The PDK used here is IHP SG13G2 with a modified .lib file: the timing, capacitance and power values were changed, while the .lef, .gds and wire RC files are unchanged. All results below are for the modified .lib, and differ from what the original PDK gives.

$ cat config.mk
export PLATFORM = ihp-sg13g2
export DESIGN_NAME = mmio_dispatch
export DESIGN_NICKNAME = d
export VERILOG_FILES = /design/src/rtl/mmio_dispatch_pkg.sv /design/src/rtl/mmio_channel_reg.sv /design/src/rtl/mmio_dispatch.sv
export SDC_FILE = /design/constraint.sdc
export NUM_CORES = 1
export LEC_CHECK = 0
export ABC_AREA = 1
export BUFFER_PORTS_ARGS = -buffer_cell sg13g2_buf_2
export CAP_MARGIN = 40
export CORE_AREA = 25 25 185 188
export CTS_CLUSTER_SIZE = 6
export DETAILED_ROUTE_END_ITERATION = 7
export DIE_AREA = 0 0 210 213
export GPL_ROUTABILITY_DRIVEN = 0
export LIB_FILES = /design/modified/sg13g2_stdcell_typ_1p20V_25C.lib
export PLACE_DENSITY_LB_ADDON = 0.2
export SLEW_MARGIN = 20
export SYNTH_ARGS = -nofsm -noshare
export SYNTH_HDL_FRONTEND = slang
export SYNTH_SLANG_ARGS = --single-unit
$ cat constraint.sdc
create_clock -name clk -period 0.8 [get_ports clk]
set_input_delay 0.08 -clock clk [delete_from_list [all_inputs] [get_ports clk]]
set_output_delay 0.08 -clock clk [all_outputs]
set_load 0.05 [all_outputs]
$ cat src/rtl/mmio_dispatch_pkg.sv
// Shared constants and types for the MMIO dispatcher: select codes,
// control-register offsets and the access FSM state encoding.
package mmio_dispatch_pkg;
  localparam logic [7:0] SEL_RAM  = 8'h00;
  localparam logic [7:0] SEL_CTRL = 8'hFF;
  localparam int SEL_LSB       = 16;
  localparam int CTRL_OFS_EN   = 0;
  localparam int CTRL_OFS_PEND = 1;

  typedef enum logic [1:0] {IDLE, RAM_WAIT, RESP} state_t;
endpackage

$ cat src/rtl/mmio_channel_reg.sv
// One peripheral channel: sample holding register plus sticky pending flag.
module mmio_channel_reg #(
  parameter int DATA_W = 16
) (
  input  logic              clk,
  input  logic              rst,
  input  logic              strobe,
  input  logic [DATA_W-1:0] data,
  input  logic              rd_clr,
  input  logic              w1c,
  output logic [DATA_W-1:0] hold,
  output logic              pending
);
  always_ff @(posedge clk) begin
    if (rst) begin
      hold    <= '0;
      pending <= 1'b0;
    end else begin
      if (strobe) hold <= data;
      // a new sample outranks any clear arriving in the same cycle
      if (strobe)              pending <= 1'b1;
      else if (rd_clr || w1c)  pending <= 1'b0;
    end
  end
endmodule

$ cat src/rtl/mmio_dispatch.sv
// Core load/store dispatcher: decodes the select byte, routes to RAM, channel
// holding registers or control, and returns one response per accepted request.
module mmio_dispatch
  import mmio_dispatch_pkg::*;
#(
  parameter int NUM_CH  = 4,
  parameter int DATA_W  = 16,
  parameter int ADDR_W  = 24,
  parameter int RAM_AW  = 15,
  parameter int RAM_LAT = 1
) (
  input  logic                     clk,
  input  logic                     rst,
  input  logic                     req_valid,
  input  logic                     req_we,
  input  logic [ADDR_W-1:0]        req_addr,
  input  logic [DATA_W-1:0]        req_wdata,
  output logic                     req_ready,
  output logic                     rsp_valid,
  output logic [DATA_W-1:0]        rsp_rdata,
  output logic [RAM_AW-1:0]        ram_addr,
  output logic                     ram_we,
  output logic [DATA_W-1:0]        ram_wdata,
  input  logic [DATA_W-1:0]        ram_rdata,
  input  logic [NUM_CH*DATA_W-1:0] ch_data,
  input  logic [NUM_CH-1:0]        ch_strobe,
  output logic [NUM_CH-1:0]        ch_ack,
  output logic                     irq
);
  state_t state_q, state_d;
  logic [1:0] cnt_q, cnt_d;
  logic [7:0] sel;
  logic is_ctrl, is_ch, is_ram, accept;
  logic [NUM_CH-1:0] rd_ch, w1c, pending, irq_en;
  logic [NUM_CH-1:0][DATA_W-1:0] hold;
  logic [DATA_W-1:0] reg_rdata, rdata_d;
  logic rdata_ld;

  assign sel     = req_addr[SEL_LSB +: 8];
  assign is_ctrl = (sel == SEL_CTRL);
  assign is_ch   = (sel != SEL_RAM) && (sel <= 8'(NUM_CH));
  // unmapped selects fall through to RAM
  assign is_ram  = !is_ctrl && !is_ch;

  assign req_ready = (state_q == IDLE) && !rst;
  assign accept    = req_valid && req_ready;
  assign rsp_valid = (state_q == RESP);
  assign ram_addr  = req_addr[RAM_AW-1:0];
  assign ram_wdata = req_wdata;
  assign ram_we    = accept && req_we && is_ram;

  assign w1c = (accept && req_we && is_ctrl && req_addr[0] == 1'(CTRL_OFS_PEND))
             ? req_wdata[NUM_CH-1:0] : '0;

  for (genvar i = 0; i < NUM_CH; i++) begin : g_ch
    assign rd_ch[i] = accept && !req_we && (sel == 8'(i + 1));
    mmio_channel_reg #(.DATA_W(DATA_W)) u_ch (
      .clk     (clk),
      .rst     (rst),
      .strobe  (ch_strobe[i]),
      .data    (ch_data[i*DATA_W +: DATA_W]),
      .rd_clr  (rd_ch[i]),
      .w1c     (w1c[i]),
      .hold    (hold[i]),
      .pending (pending[i])
    );
  end

  always_comb begin
    reg_rdata = '0;
    if (is_ctrl) begin
      if (req_addr[0] == 1'(CTRL_OFS_EN)) reg_rdata[NUM_CH-1:0] = irq_en;
      else                                reg_rdata[NUM_CH-1:0] = pending;
    end else begin
      for (int i = 0; i < NUM_CH; i++)
        if (sel == 8'(i + 1)) reg_rdata = hold[i];
    end
  end

  always_comb begin
    state_d  = state_q;
    cnt_d    = cnt_q;
    rdata_ld = 1'b0;
    rdata_d  = '0;
    case (state_q)
      IDLE: if (accept) begin
        if (!req_we && is_ram) begin
          state_d = RAM_WAIT;
          cnt_d   = 2'(RAM_LAT - 1);
        end else begin
          state_d  = RESP;
          rdata_ld = 1'b1;
          rdata_d  = req_we ? '0 : reg_rdata;
        end
      end
      RAM_WAIT: begin
        if (cnt_q == 2'd0) begin
          state_d  = RESP;
          rdata_ld = 1'b1;
          rdata_d  = ram_rdata;
        end else begin
          cnt_d = cnt_q - 2'd1;
        end
      end
      RESP:    state_d = IDLE;
      default: state_d = IDLE;
    endcase
  end

  always_ff @(posedge clk) begin
    if (rst) begin
      state_q   <= IDLE;
      cnt_q     <= '0;
      rsp_rdata <= '0;
      ch_ack    <= '0;
      irq_en    <= '0;
      irq       <= 1'b0;
    end else begin
      state_q <= state_d;
      cnt_q   <= cnt_d;
      if (rdata_ld) rsp_rdata <= rdata_d;
      ch_ack  <= rd_ch;
      irq     <= |(pending & irq_en);
      if (accept && req_we && is_ctrl && req_addr[0] == 1'(CTRL_OFS_EN))
        irq_en <= req_wdata[NUM_CH-1:0];
    end
  end
endmodule

$ cat ihp-sg13g2_excerpts/config.mk
# Excerpt of ihp-sg13g2/config.mk
# A value set with ?= is a default, which the design's own settings replace.
export DONT_USE_CELLS += \
sg13g2_lgcp_1 \
sg13g2_sighold \
sg13g2_slgcp_1 \
sg13g2_dfrbp_2
export MIN_ROUTING_LAYER    ?= Metal2
export MAX_ROUTING_LAYER    ?= Metal5
$ cat ihp-sg13g2_excerpts/tech.lef
# Excerpt of ihp-sg13g2/lef/sg13g2_tech.lef
LAYER Metal1
  TYPE ROUTING ;
  DIRECTION HORIZONTAL ;
  PITCH 0.42 ;
  WIDTH 0.16 ;
END Metal1
LAYER Metal2
  TYPE ROUTING ;
  DIRECTION VERTICAL ;
  PITCH 0.48 ;
  WIDTH 0.20 ;
END Metal2
LAYER Metal3
  TYPE ROUTING ;
  DIRECTION HORIZONTAL ;
  PITCH 0.42 ;
  WIDTH 0.20 ;
END Metal3
LAYER Metal4
  TYPE ROUTING ;
  DIRECTION VERTICAL ;
  PITCH 0.48 ;
  WIDTH 0.20 ;
END Metal4
LAYER Metal5
  TYPE ROUTING ;
  DIRECTION HORIZONTAL ;
  PITCH 0.42 ;
  WIDTH 0.20 ;
END Metal5
# Excerpt of ihp-sg13g2/lef/sg13g2_stdcell.lef
SITE CoreSite
  CLASS CORE ;
  SIZE 0.48 BY 3.78 ;
END CoreSite
$ cat ihp-sg13g2_excerpts/setRC.tcl
# Excerpt of ihp-sg13g2/setRC.tcl
# kohm/um and pF/um, for estimates until the routed wires are extracted.
set_layer_rc -layer Metal2 -resistance 2.53519E-03 -capacitance 1.69121E-04
set_layer_rc -layer Metal3 -resistance 1.54329E-03 -capacitance 1.82832E-04
set_layer_rc -layer Metal4 -resistance 6.31424E-04 -capacitance 1.66454E-04
set_layer_rc -layer Metal5 -resistance 6.84051E-04 -capacitance 8.57431E-05
set_wire_rc -signal -resistance 2.07259E-03 -capacitance 1.73072E-04
set_wire_rc -clock -resistance 2.48603E-03 -capacitance 1.44812E-04
$ cat ihp-sg13g2_excerpts/modified/cells.lib
/* modified .lib (not the original values) */
/* An excerpt, not the whole library; the values are the modified ones that the flow read. Cells:
   for some kinds of gate, the type with the most instances after synthesis of the first run. Some
   cells of the worst setup path after layout of the first run are included. Some of that path's
   arcs have their delay table, with only the index points near the path's slews and loads. The
   other tables are samples, cut to their first index points. Other cells, attributes and tables are
   omitted. */
/* /design/modified/sg13g2_stdcell_typ_1p20V_25C.lib (modified) */
library (sg13g2_stdcell_typ_1p20V_25C) {
  delay_model : table_lookup;
  capacitive_load_unit (1,pf);
  leakage_power_unit : "1pW";
  time_unit : "1ns";
  voltage_unit : "1V";
  nom_voltage : 1.2;
  power_lut_template (POWER_7x7ds1) {
    variable_1 : input_transition_time;
    variable_2 : total_output_net_capacitance;
  }
  lu_table_template (TIMING_DELAY_7x7ds1) {
    variable_1 : input_net_transition;
    variable_2 : total_output_net_capacitance;
  }
  power_lut_template (passive_POWER_7x1ds1) {
    variable_1 : input_transition_time;
  }
  cell (sg13g2_a21oi_1) {
    area : 9.072;
    cell_leakage_power : 116.767;
    pin (Y) {
      direction : "output";
      function : "!((A1*A2)+B1)";
      timing () {
        related_pin : "A1";
        timing_sense : negative_unate;
        timing_type : combinational;
        cell_rise (TIMING_DELAY_7x7ds1) {
          index_1 ("0.0186, 0.0966");
          index_2 ("0.001, 0.0234, 0.039");
          values ( \
            "0.0351826, 0.134027, 0.201552", \
            "0.0544859, 0.158371, 0.226214" \
          );
        }
      }
    }
    pin (A1) {
      direction : "input";
      capacitance : 0.00313448;
    }
    pin (A2) {
      direction : "input";
      capacitance : 0.00317147;
    }
    pin (B1) {
      direction : "input";
      capacitance : 0.00299342;
    }
  }
  cell (sg13g2_and2_1) {
    area : 9.072;
    cell_leakage_power : 176.141;
    pin (X) {
      direction : "output";
      function : "(A*B)";
      timing () {
        related_pin : "A";
        timing_sense : positive_unate;
        timing_type : combinational;
        cell_rise (TIMING_DELAY_7x7ds1) {
          index_1 ("0.0186, 0.0966, 0.174");
          index_2 ("0.001, 0.0234, 0.039");
          values ( \
            "0.0384525, 0.0783476, 0.103695", \
            "0.0571226, 0.0975821, 0.122886", \
            "0.0693744, 0.110313, 0.135748" \
          );
        }
      }
    }
    pin (A) {
      direction : "input";
      capacitance : 0.00183064;
    }
    pin (B) {
      direction : "input";
      capacitance : 0.00182601;
    }
  }
  cell (sg13g2_buf_1) {
    area : 7.2576;
    cell_leakage_power : 140.103;
    pin (X) {
      direction : "output";
      function : "A";
    }
    pin (A) {
      direction : "input";
      capacitance : 0.00172018;
    }
  }
  cell (sg13g2_buf_8) {
    area : 23.5872;
    pin (X) {
      direction : "output";
      function : "A";
      timing () {
        related_pin : "A";
        timing_sense : positive_unate;
        timing_type : combinational;
        cell_rise (TIMING_DELAY_7x7ds1) {
          index_1 ("0.0186, 0.0966");
          index_2 ("0.001, 0.1872");
          values ( \
            "0.0446963, 0.102969", \
            "0.0749428, 0.134156" \
          );
        }
      }
    }
    pin (A) {
      direction : "input";
      capacitance : 0.00650999;
    }
  }
  cell (sg13g2_dfrbpq_1) {
    area : 48.9888;
    cell_leakage_power : 658.566;
    pin (Q) {
      direction : "output";
      function : "IQ";
      timing () {
        related_pin : "CLK";
        timing_sense : non_unate;
        timing_type : rising_edge;
        cell_fall (TIMING_DELAY_7x7ds1) {
          index_1 ("0.0186, 0.0966");
          index_2 ("0.001, 0.0234");
          values ( \
            "0.128057, 0.173568", \
            "0.159272, 0.204888" \
          );
        }
      }
    }
    pin (CLK) {
      direction : "input";
      capacitance : 0.00285277;
      internal_power () {
        rise_power (passive_POWER_7x1ds1) {
          index_1 ("0.0186, 0.0966");
          values ( \
            "0.0162388, 0.0156709" \
          );
        }
      }
    }
    pin (D) {
      direction : "input";
      capacitance : 0.00146221;
    }
    pin (RESET_B) {
      direction : "input";
      capacitance : 0.00523926;
    }
    ff (IQ,IQN) {
      clear : "RESET_B'";
      clocked_on : "CLK";
      next_state : "D";
    }
  }
  cell (sg13g2_inv_1) {
    area : 5.4432;
    cell_leakage_power : 119.706;
    pin (Y) {
      direction : "output";
      function : "!(A)";
      timing () {
        related_pin : "A";
        timing_sense : negative_unate;
        timing_type : combinational;
        cell_fall (TIMING_DELAY_7x7ds1) {
          index_1 ("0.0186, 0.0966");
          index_2 ("0.001, 0.0234");
          values ( \
            "0.0099419, 0.0360741", \
            "0.0198421, 0.058925" \
          );
        }
      }
      internal_power () {
        related_pin : "A";
        rise_power (POWER_7x7ds1) {
          index_1 ("0.0186, 0.0966, 0.174");
          index_2 ("0.001, 0.0234");
          values ( \
            "0.00258123, 0.0033193", \
            "0.00258046, 0.00290844", \
            "0.00289238, 0.00281375" \
          );
        }
      }
    }
    pin (A) {
      direction : "input";
      capacitance : 0.00298215;
    }
  }
  cell (sg13g2_nand2_1) {
    area : 7.2576;
    cell_leakage_power : 83.683;
    pin (Y) {
      direction : "output";
      function : "!(A*B)";
    }
    pin (A) {
      direction : "input";
      capacitance : 0.00216445;
    }
    pin (B) {
      direction : "input";
      capacitance : 0.00223359;
    }
  }
  cell (sg13g2_nand2_2) {
    area : 10.8864;
    pin (Y) {
      direction : "output";
      function : "!(A*B)";
      timing () {
        related_pin : "A";
        timing_sense : negative_unate;
        timing_type : combinational;
        cell_fall (TIMING_DELAY_7x7ds1) {
          index_1 ("0.0186, 0.0966, 0.174");
          index_2 ("0.001, 0.0468, 0.078");
          values ( \
            "0.0199865, 0.0925106, 0.140389", \
            "0.0350382, 0.122317, 0.170778", \
            "0.0435308, 0.148207, 0.19964" \
          );
        }
      }
    }
    pin (A) {
      direction : "input";
      capacitance : 0.00419372;
    }
    pin (B) {
      direction : "input";
      capacitance : 0.00428485;
    }
  }
  cell (sg13g2_nor2_1) {
    area : 7.2576;
    cell_leakage_power : 98.679;
    pin (Y) {
      direction : "output";
      function : "!(A+B)";
      internal_power () {
        related_pin : "B";
        rise_power (POWER_7x7ds1) {
          index_1 ("0.0186, 0.0966, 0.174");
          index_2 ("0.001, 0.0234");
          values ( \
            "0.00191086, 0.00226826", \
            "0.0018395, 0.00205158", \
            "0.00197131, 0.00203266" \
          );
        }
      }
    }
    pin (A) {
      direction : "input";
      capacitance : 0.00237173;
    }
    pin (B) {
      direction : "input";
      capacitance : 0.00227687;
    }
  }
  cell (sg13g2_nor3_2) {
    area : 16.3296;
    pin (Y) {
      direction : "output";
      function : "!(A+B+C)";
      timing () {
        related_pin : "A";
        timing_sense : negative_unate;
        timing_type : combinational;
        cell_rise (TIMING_DELAY_7x7ds1) {
          index_1 ("0.0186, 0.0966, 0.174");
          index_2 ("0.001, 0.0468");
          values ( \
            "0.0349102, 0.137257", \
            "0.0474452, 0.150936", \
            "0.0548875, 0.161804" \
          );
        }
      }
    }
    pin (A) {
      direction : "input";
      capacitance : 0.00449256;
    }
    pin (B) {
      direction : "input";
      capacitance : 0.0044864;
    }
    pin (C) {
      direction : "input";
      capacitance : 0.00434604;
    }
  }
  cell (sg13g2_o21ai_1) {
    area : 9.072;
    cell_leakage_power : 153.234;
    pin (Y) {
      direction : "output";
      function : "!((A1+A2)*B1)";
      timing () {
        related_pin : "A1";
        timing_sense : negative_unate;
        timing_type : combinational;
        cell_rise (TIMING_DELAY_7x7ds1) {
          index_1 ("0.0186, 0.0966");
          index_2 ("0.001, 0.0234, 0.039");
          values ( \
            "0.035426, 0.118522, 0.175422", \
            "0.0505346, 0.135697, 0.192746" \
          );
        }
      }
    }
    pin (A1) {
      direction : "input";
      capacitance : 0.00256238;
    }
    pin (A2) {
      direction : "input";
      capacitance : 0.00253886;
    }
    pin (B1) {
      direction : "input";
      capacitance : 0.00243932;
    }
  }
  cell (sg13g2_tiehi) {
    area : 7.2576;
    cell_leakage_power : 58.6468;
    pin (L_HI) {
      direction : "output";
      function : "1";
    }
  }
}
(results with the modified .lib)
**The excerpt's cells in the synthesized netlist of the first run**

Cells by type:

| library cell | count | area of all instances (um^2) |
|---|---|---|
| nor2_1 | 256 | 1,857.9 |
| inv_1 | 111 | 604.2 |
| dfrbpq_1 | 97 | 4,751.9 |
| buf_1 | 70 | 508.0 |
| nand2_1 | 22 | 159.7 |
| nor3_2 | 10 | 163.3 |
| o21ai_1 | 6 | 54.4 |
| buf_8 | 5 | 117.9 |
| a21oi_1 | 4 | 36.3 |
| nand2_2 | 3 | 32.7 |
| and2_1 | 2 | 18.1 |
| tiehi | 1 | 7.3 |
| types not in the excerpt (8) | 203 | 1,968.5 |
| total | 790 | 10,280.3 |

**Cell delays on the worst setup path of the routed design of the first run**

Extracted parasitics: loads include the wires, and delays are computed at the effective capacitance, not at the whole load.

- Path kind: register to output
- Clock arrival at the launching flip-flop: 0.2115 ns

Arcs:

| library cell | arc | edges | input wire delay (ns) | input slew (ns) | fanout | load capacitance (pF) | arc delay (ns) | arrival at the output (ns) |
|---|---|---|---|---|---|---|---|---|
| dfrbpq_1 | CLK to Q | rise to fall | 0.0000 | 0.0206 | 3 | 0.0084 | 0.1438 | 0.3553 |
| nor2_1 | A to Y | fall to rise | 0.0001 | 0.0287 | 1 | 0.0056 | 0.0359 | 0.3913 |
| inv_1 | A to Y | rise to fall | 0.0001 | 0.0313 | 2 | 0.0098 | 0.0226 | 0.4140 |
| nor3_2 | C to Y | fall to rise | 0.0001 | 0.0188 | 2 | 0.0095 | 0.0423 | 0.4564 |
| nand2_2 | A to Y | rise to fall | 0.0001 | 0.0461 | 3 | 0.0167 | 0.0518 | 0.5083 |
| nor3_2 | A to Y | fall to rise | 0.0001 | 0.0455 | 1 | 0.0084 | 0.0558 | 0.5642 |
| buf_8 | A to X | rise to rise | 0.0001 | 0.0435 | 1 | 0.0578 | 0.0713 | 0.6356 |

- Arrival time: 0.6375 ns
- Required time: 0.7200 ns
- Slack: 0.0825 ns

(results with the modified .lib)
==> flow_metrics.py, run 1 <==
metrics = {
    "pwr": {
        "power.leakage_uw": 0.831,
        "vdd_drop_max_mv": 13.6,
        "power.share.clock": 0.271,
        "power_frac_comb": 0.078,
        "power_frac_seq": 0.651,
        "power_switching_uw": 2110,
        "swShare": 0.135,
        "p_int_uw": 13600,
        "p_per_area_mw_per_mm2": 1120,
        "power_uw": 15700,
    },
    "clock_network": {
        "clk_pin_slew_worst_paths_ps": 20,
        "clk_latency_ps": 210,
        "cts_setup_buffers": 0,
        "cts_buffers": 17,
        "clk_path_buf_depth": 2,
        "cts.htree.levels": 4,
        "root_buffer": "buf_8",
        "cts.sink_count": 97,
        "cts_tree": "done",
    },
    "global_route": {
        "grt_start_max_net_pins": 17,
        "grt_pass1_wl_um": 36500,
        "grt_pass1_vias": 5739,
        "grt_antenna_before_repair": 0,
        "track_usage": 0.0719,
        "overflow": 0,
    },
    "synthesis": {
        "synth_seq_cells": 97,
        "muxShareOfSynthArea": 0,
        "synth_warnings": 1,
        "synth.area.top_cells": "dfrbpq_1, nor2_1, nor3_1",
        "post_synth_xor_area_fraction": 0,
        "synth_comb_area_leader": "simple AND/OR/NAND/NOR gates",
        "ys_types": 20,
        "synth_compound_area_frac": 0.0109,
        "synthCells": 790,
        "synth_top_area_share": 0.462,
        "netlist_area_sq_mm": 0.0103,
        "synth_seq_area_share": 0.462,
        "yosysTopAreaCell": "dfrbpq_1",
        "synth_flop_cell": "dfrbpq_1",
        "synthSimpleGateAreaFrac": 0.397,
        "syn-mean-instance-area_sq_um": 13.0,
    },
    "floorplanning": {
        "ioPinCount": 183,
        "die_y_um": 213,
        "fp-row-count": 42,
        "start_util": 0.406,
        "core_sq_mm": 0.0253,
        "die-area_sq_mm": 0.0447,
        "nWellTaps": 0,
        "die_w_um": 210,
    },
    "sta": {
        "timing.hold.ws_ps": 10.7,
        "setup_viol": 0,
        "min_period_ps": 717,
        "finalHoldViolCount": 0,
        "worstMarginPinSlew_ps": 147,
        "drv_fanout": 1,
        "drv_slew": 0,
        "relSlewSlack": 0.941,
        "max_freq_ghz": 1.39,
        "fin_crit_sh": 0.897,
        "skew_ps": 5.97,
    },
    "critical_path": {
        "start_kind": "register",
        "cp_common_cell": "nor3_2",
        "required_ps": 720,
        "critPathMaxStageDelay_ps": 140,
        "cpMaxStageDelayCell": "dfrbpq_1",
        "worstSetupPathType": "reg2out",
        "crit_chain": "nor2_1 > inv_1 > nor3_2 > nand2_2 > nor3_2 > buf_8",
        "endpoint_kind": "primary output",
        "critPathMaxFanout": 3,
        "arrival_ps": 640,
    },
    "route": {
        "wirelength_um": 23900,
        "dr.pass1.iters": 4,
        "drt_iter0_drc": 242,
        "wl_per_cell_um": 21.4,
        "vias_per_cell": 4.88,
        "ant_nets": 0,
        "num_vias": 5447,
        "drcViolationCount": 0,
    },
    "final_layout": {
        "final_cells": 1117,
        "drive_above_1_share": 0.159,
        "post-route-util": 0.555,
        "nNetsFinal": 1232,
        "final_common_cell": "nor2_1",
        "final_area_sq_mm": 0.0140,
        "diodes": 0,
        "layout_common_cells": "nor2_1, buf_2, inv_1, nor3_1",
        "syn2layout_area_growth_pct": 36.5,
    },
    "placed_design": {
        "dp_hpwl_um": 19600,
        "port_buffers": 129,
        "dp.cells": 1017,
        "dpl_cell_area_sq_mm": 0.0121,
    },
    "flow_run": {
        "drv_cap": 0,
    },
    "outcome": {
        "violations": "max-fanout violations",
        "status": "finished, violations left",
    },
    "hold_path": {
        "hold_class": "in2reg",
    },
}
==> power groups by stage <==
stage	combinational [uW]	sequential [uW]	clock, uW
after floorplan	717	10400	0
after global placement	1010	10300	0
after detailed placement	1020	10300	0
after CTS	1210	10200	4360
after global routing	1360	10300	4560
final	1220	10200	4260
==> routing by layer <==
layer | track usage | vias to the layer above | routed length [um]
Metal1 | - | 3058 | -
Metal2 | 0.171 | 2308 | 12300
Metal3 | 0.122 | 77 | 11200
Metal4 | 0.000294 | 4 | 305
Metal5 | 0 | - | 31
==> repair_timing <==
action,in CTS,in global routing
hold buffers,65,3
resized for setup,2,3
setup endpoints to repair,1,5
endpoints found under the hold margin,64,6
==> state kept, by name (all words and copies together) (netlist names) <==
name,count
ch_ack,4
cnt_q,2
g_ch.u_ch.hold,64
g_ch.u_ch.pending,4
irq,1
irq_en,4
rsp_rdata,16
state_q,2
==> cell usage after synthesis (4+ instances only) <==
| master | count |
|---|---|
| nor2_1 | 256 |
| inv_1 | 111 |
| nor3_1 | 107 |
| dfrbpq_1 | 97 |
| buf_1 | 70 |
| nor4_1 | 45 |
| nor2b_1 | 37 |
| nand2_1 | 22 |
| nor3_2 | 10 |
| buf_2 | 6 |
| o21ai_1 | 6 |
| buf_8 | 5 |
| a21oi_1 | 4 |
==> logic make-up (layout without fill, tap and decap cells) <==
| kind of cell | count (synthesis) | after routing |
|---|---|---|
| buffers and inverters | 193 | 424 |
| DFF | 97 | 97 |
| AOI/OAI and AO/OA | 12 | 12 |
| other | 1 | 97 |
| and+or+nand+nor | 487 | 487 |
==> final cells by class <==
type / instances / area, sq um
Clock inverter: 15 / 81.6
Clock buffer: 17 / 749
Tie cell: 97 / 704
Multi-Input combinational cell: 499 / 4210
Fill cell: 1509 / 11300
Timing Repair Buffer: 281 / 2930
Sequential cell: 97 / 4750
Inverter: 111 / 604
==> per-stage QoR <==
stage               TNS [ps]  worst slack (ps)
floorplan                  0               161
global placement           0              32.6
detailed placement         0              23.7
CTS                        0              8.19
global route         -0.0933           -0.0933
finish                     0              82.5
==> worst max-delay path: cells and delay by family, from the launching register on <==
family        cells  cell delay [ps]
buf+inv           2               90
simple gates      4              190
flops             1              140
==> final timing paths <==
| check | startpoint | slack, ps | end | cells past startpoint |
|---|---|---|---|---|
| hold reg to reg | g_ch[0].u_ch.hold[10] | 210 | g_ch[0].u_ch.hold[10] | 2 |
| setup / recovery | state_q[0] | 80 | ram_we | 6 |
| setup reg to reg | state_q[0] | 120 | rsp_rdata[9] | 10 |
| hold / removal | ch_data[32] | 10 | g_ch[2].u_ch.hold[0] | 3 |
No activity file was read; power rests on OpenSTA's default activity.
==> inputs of run 2 (changes only) <==
- PLACE_DENSITY: not set -> 0.73
- PLACE_DENSITY_LB_ADDON: 0.2 -> not set
(results with the modified .lib)
==> flow_metrics.py, run 2 (synthesis results as in run 1) <==
metrics = {
    "outcome": {
        "status": "finished, violations left",
        "violations": "max-fanout violations",
    },
    "critical_path": {
        "critPathMaxFanout": 8,
        "rr_worst_depth": 10,
        "rr_endpoint": "rsp_rdata[8]",
        "start_kind": "input pin",
        "arrival_ps": 830,
        "worstSetupPathType": "in2reg",
        "required_ps": 910,
        "endpoint_kind": "register",
        "r2r-start": "state_q[0]",
        "reg2reg_slack_ps": 130,
    },
    "clock_network": {
        "clk_latency_ps": 210,
        "clk_path_buf_depth": 2,
        "cts.sink_count": 97,
        "cts.htree.levels": 4,
        "root_buffer": "buf_8",
        "cts_tree": "done",
        "clk_pin_slew_worst_paths_ps": 20,
        "cts_buffers": 17,
    },
    "route": {
        "drt_iter0_drc": 323,
        "wl_per_cell_um": 21.6,
        "wl_metal3_um": 10900,
        "drcViolationCount": 0,
        "vias_per_cell": 4.95,
        "wl_metal2_um": 12400,
        "dr.pass1.iters": 4,
        "num_vias": 5522,
        "ant_nets": 0,
        "route.metal4.wl_um": 724,
        "wirelength_um": 24100,
    },
    "sta": {
        "fin_ws_ps": 80.7,
        "fin_crit_sh": 0.899,
        "rsz0062_at_grt": "no",
        "timing.hold.ws_ps": 15.7,
        "max_freq_ghz": 1.39,
        "worstMarginPinSlew_ps": 157,
        "setup_tns_ps": 0,
        "drv_fanout": 1,
        "relSlewSlack": 0.937,
        "finalHoldViolCount": 0,
        "min_period_ps": 719,
        "setup_viol": 0,
        "skew_ps": 4.52,
        "drv_slew": 0,
    },
    "placed_design": {
        "dpl_worst_slack_ps": 12.0,
        "port_buffers": 129,
        "dp_hpwl_um": 19500,
    },
    "final_layout": {
        "top_regs": "g_ch.u_ch.hold (64), rsp_rdata (16)",
        "largest_reg_flops": 64,
        "final_common_cell": "nor2_1",
        "top_register": "g_ch.u_ch.hold",
        "drive_above_1_share": 0.156,
        "fillers": 1473,
        "layout_common_cells": "nor2_1, buf_2, inv_1, nor3_1",
        "final-seq-area_sq_mm": 0.00475,
        "syn2layout_area_growth_pct": 36.5,
        "nNetsFinal": 1230,
        "multi_input_area_sq_mm": 0.00420,
        "diodes": 0,
    },
    "global_route": {
        "grt_start_max_net_pins": 17,
        "track_usage": 0.0720,
        "grt_antenna_before_repair": 0,
        "overflow": 0,
        "grt_pass1_wl_um": 36800,
        "grt_pass1_vias": 5704,
    },
    "floorplanning": {
        "start_util": 0.406,
        "die_y_um": 213,
        "ioPinCount": 183,
        "nWellTaps": 0,
        "die-area_sq_mm": 0.0447,
        "die_w_um": 210,
        "core_sq_mm": 0.0253,
        "fp-row-count": 42,
    },
    "hold_path": {
        "min_to": "g_ch[3].u_ch.hold[15]",
        "hold_class": "in2reg",
        "hold_start": "ch_strobe[3]",
        "hold_depth": 3,
    },
    "pwr": {
        "p_per_area_mw_per_mm2": 1120,
        "vdd_drop_max_mv": 10.2,
        "power.leakage_uw": 0.837,
    },
    "flow_run": {
        "drv_cap": 0,
    },
}
==> run 2: what timing repair did <==
| item | 4_1_cts | 5_1_grt |
|---|---|---|
| setup endpoints to repair | 1 | 1 |
| hold buffers | 70 | 1 |
| gates resized for setup | 1 | 3 |
| setup buffers | 0 | 0 |
| hold endpoints to repair | 67 | 1 |
==> run 2: power by group <==
| part | switching, uW | total (uW) | internal (uW) |
|---|---|---|---|
| Combinational | 629 | 1230 | 599 |
| Sequential | 88.9 | 10200 | 10200 |
| Clock | 1410 | 4260 | 2860 |
==> run 2: worst max-delay path by stage <==
stage	startpoint	endpoint	slack, ps	cells after the start
final	rst	g_ch[2].u_ch.hold[8]	80	6
after global routing	state_q[0]	ram_we	10	6
after CTS	state_q[0]	ram_we	1	6
after global placement	req_addr[20]	rsp_rdata[6]	20	14
after floorplan	req_addr[20]	rsp_rdata[10]	160	12
after detailed placement	req_addr[20]	rsp_rdata[8]	10	14
==> run 2: final cells by class <==
class | count | share of cell area
flip-flops and latches | 97 | 0.339
multi-input cells | 499 | 0.300
repair buffers | 279 | 0.209
clock buffers | 17 | 0.0534
tie cells | 97 | 0.0502
inverters | 111 | 0.0431
clock inverters | 15 | 0.00582
==> run 2: critical path, stage by stage <==
cell and delay [ps]:
buf_2 80, buf_1 120, buf_1 120, buf_1 110
nor3_1 30, dlygate4sd3_1 300
==> run 2: through the flow <==
stage | total power, uW | utilization | cells | area, sq um
3_3_place_gp | 11300 | 0.475 | 1012 | 12000
5_1_grt | 16200 | 0.555 | 1115 | 14000
3_5_place_dp | 11300 | 0.475 | 1012 | 12000
4_1_cts | 15800 | 0.553 | 1114 | 14000
6_report | 15700 | 0.555 | 1115 | 14000
2_1_floorplan | 11100 | - | 886 | 11000
==> run 2: layer usage <==
metal / share of wire / global-route usage / vias to the layer above
Metal2: 0.52 / 0.174 / 2374
Metal4: 0.030 / 0.00235 / 0
Metal5: 0 / 0 / -
Metal1: - / - / 3050
Metal3: 0.45 / 0.118 / 98
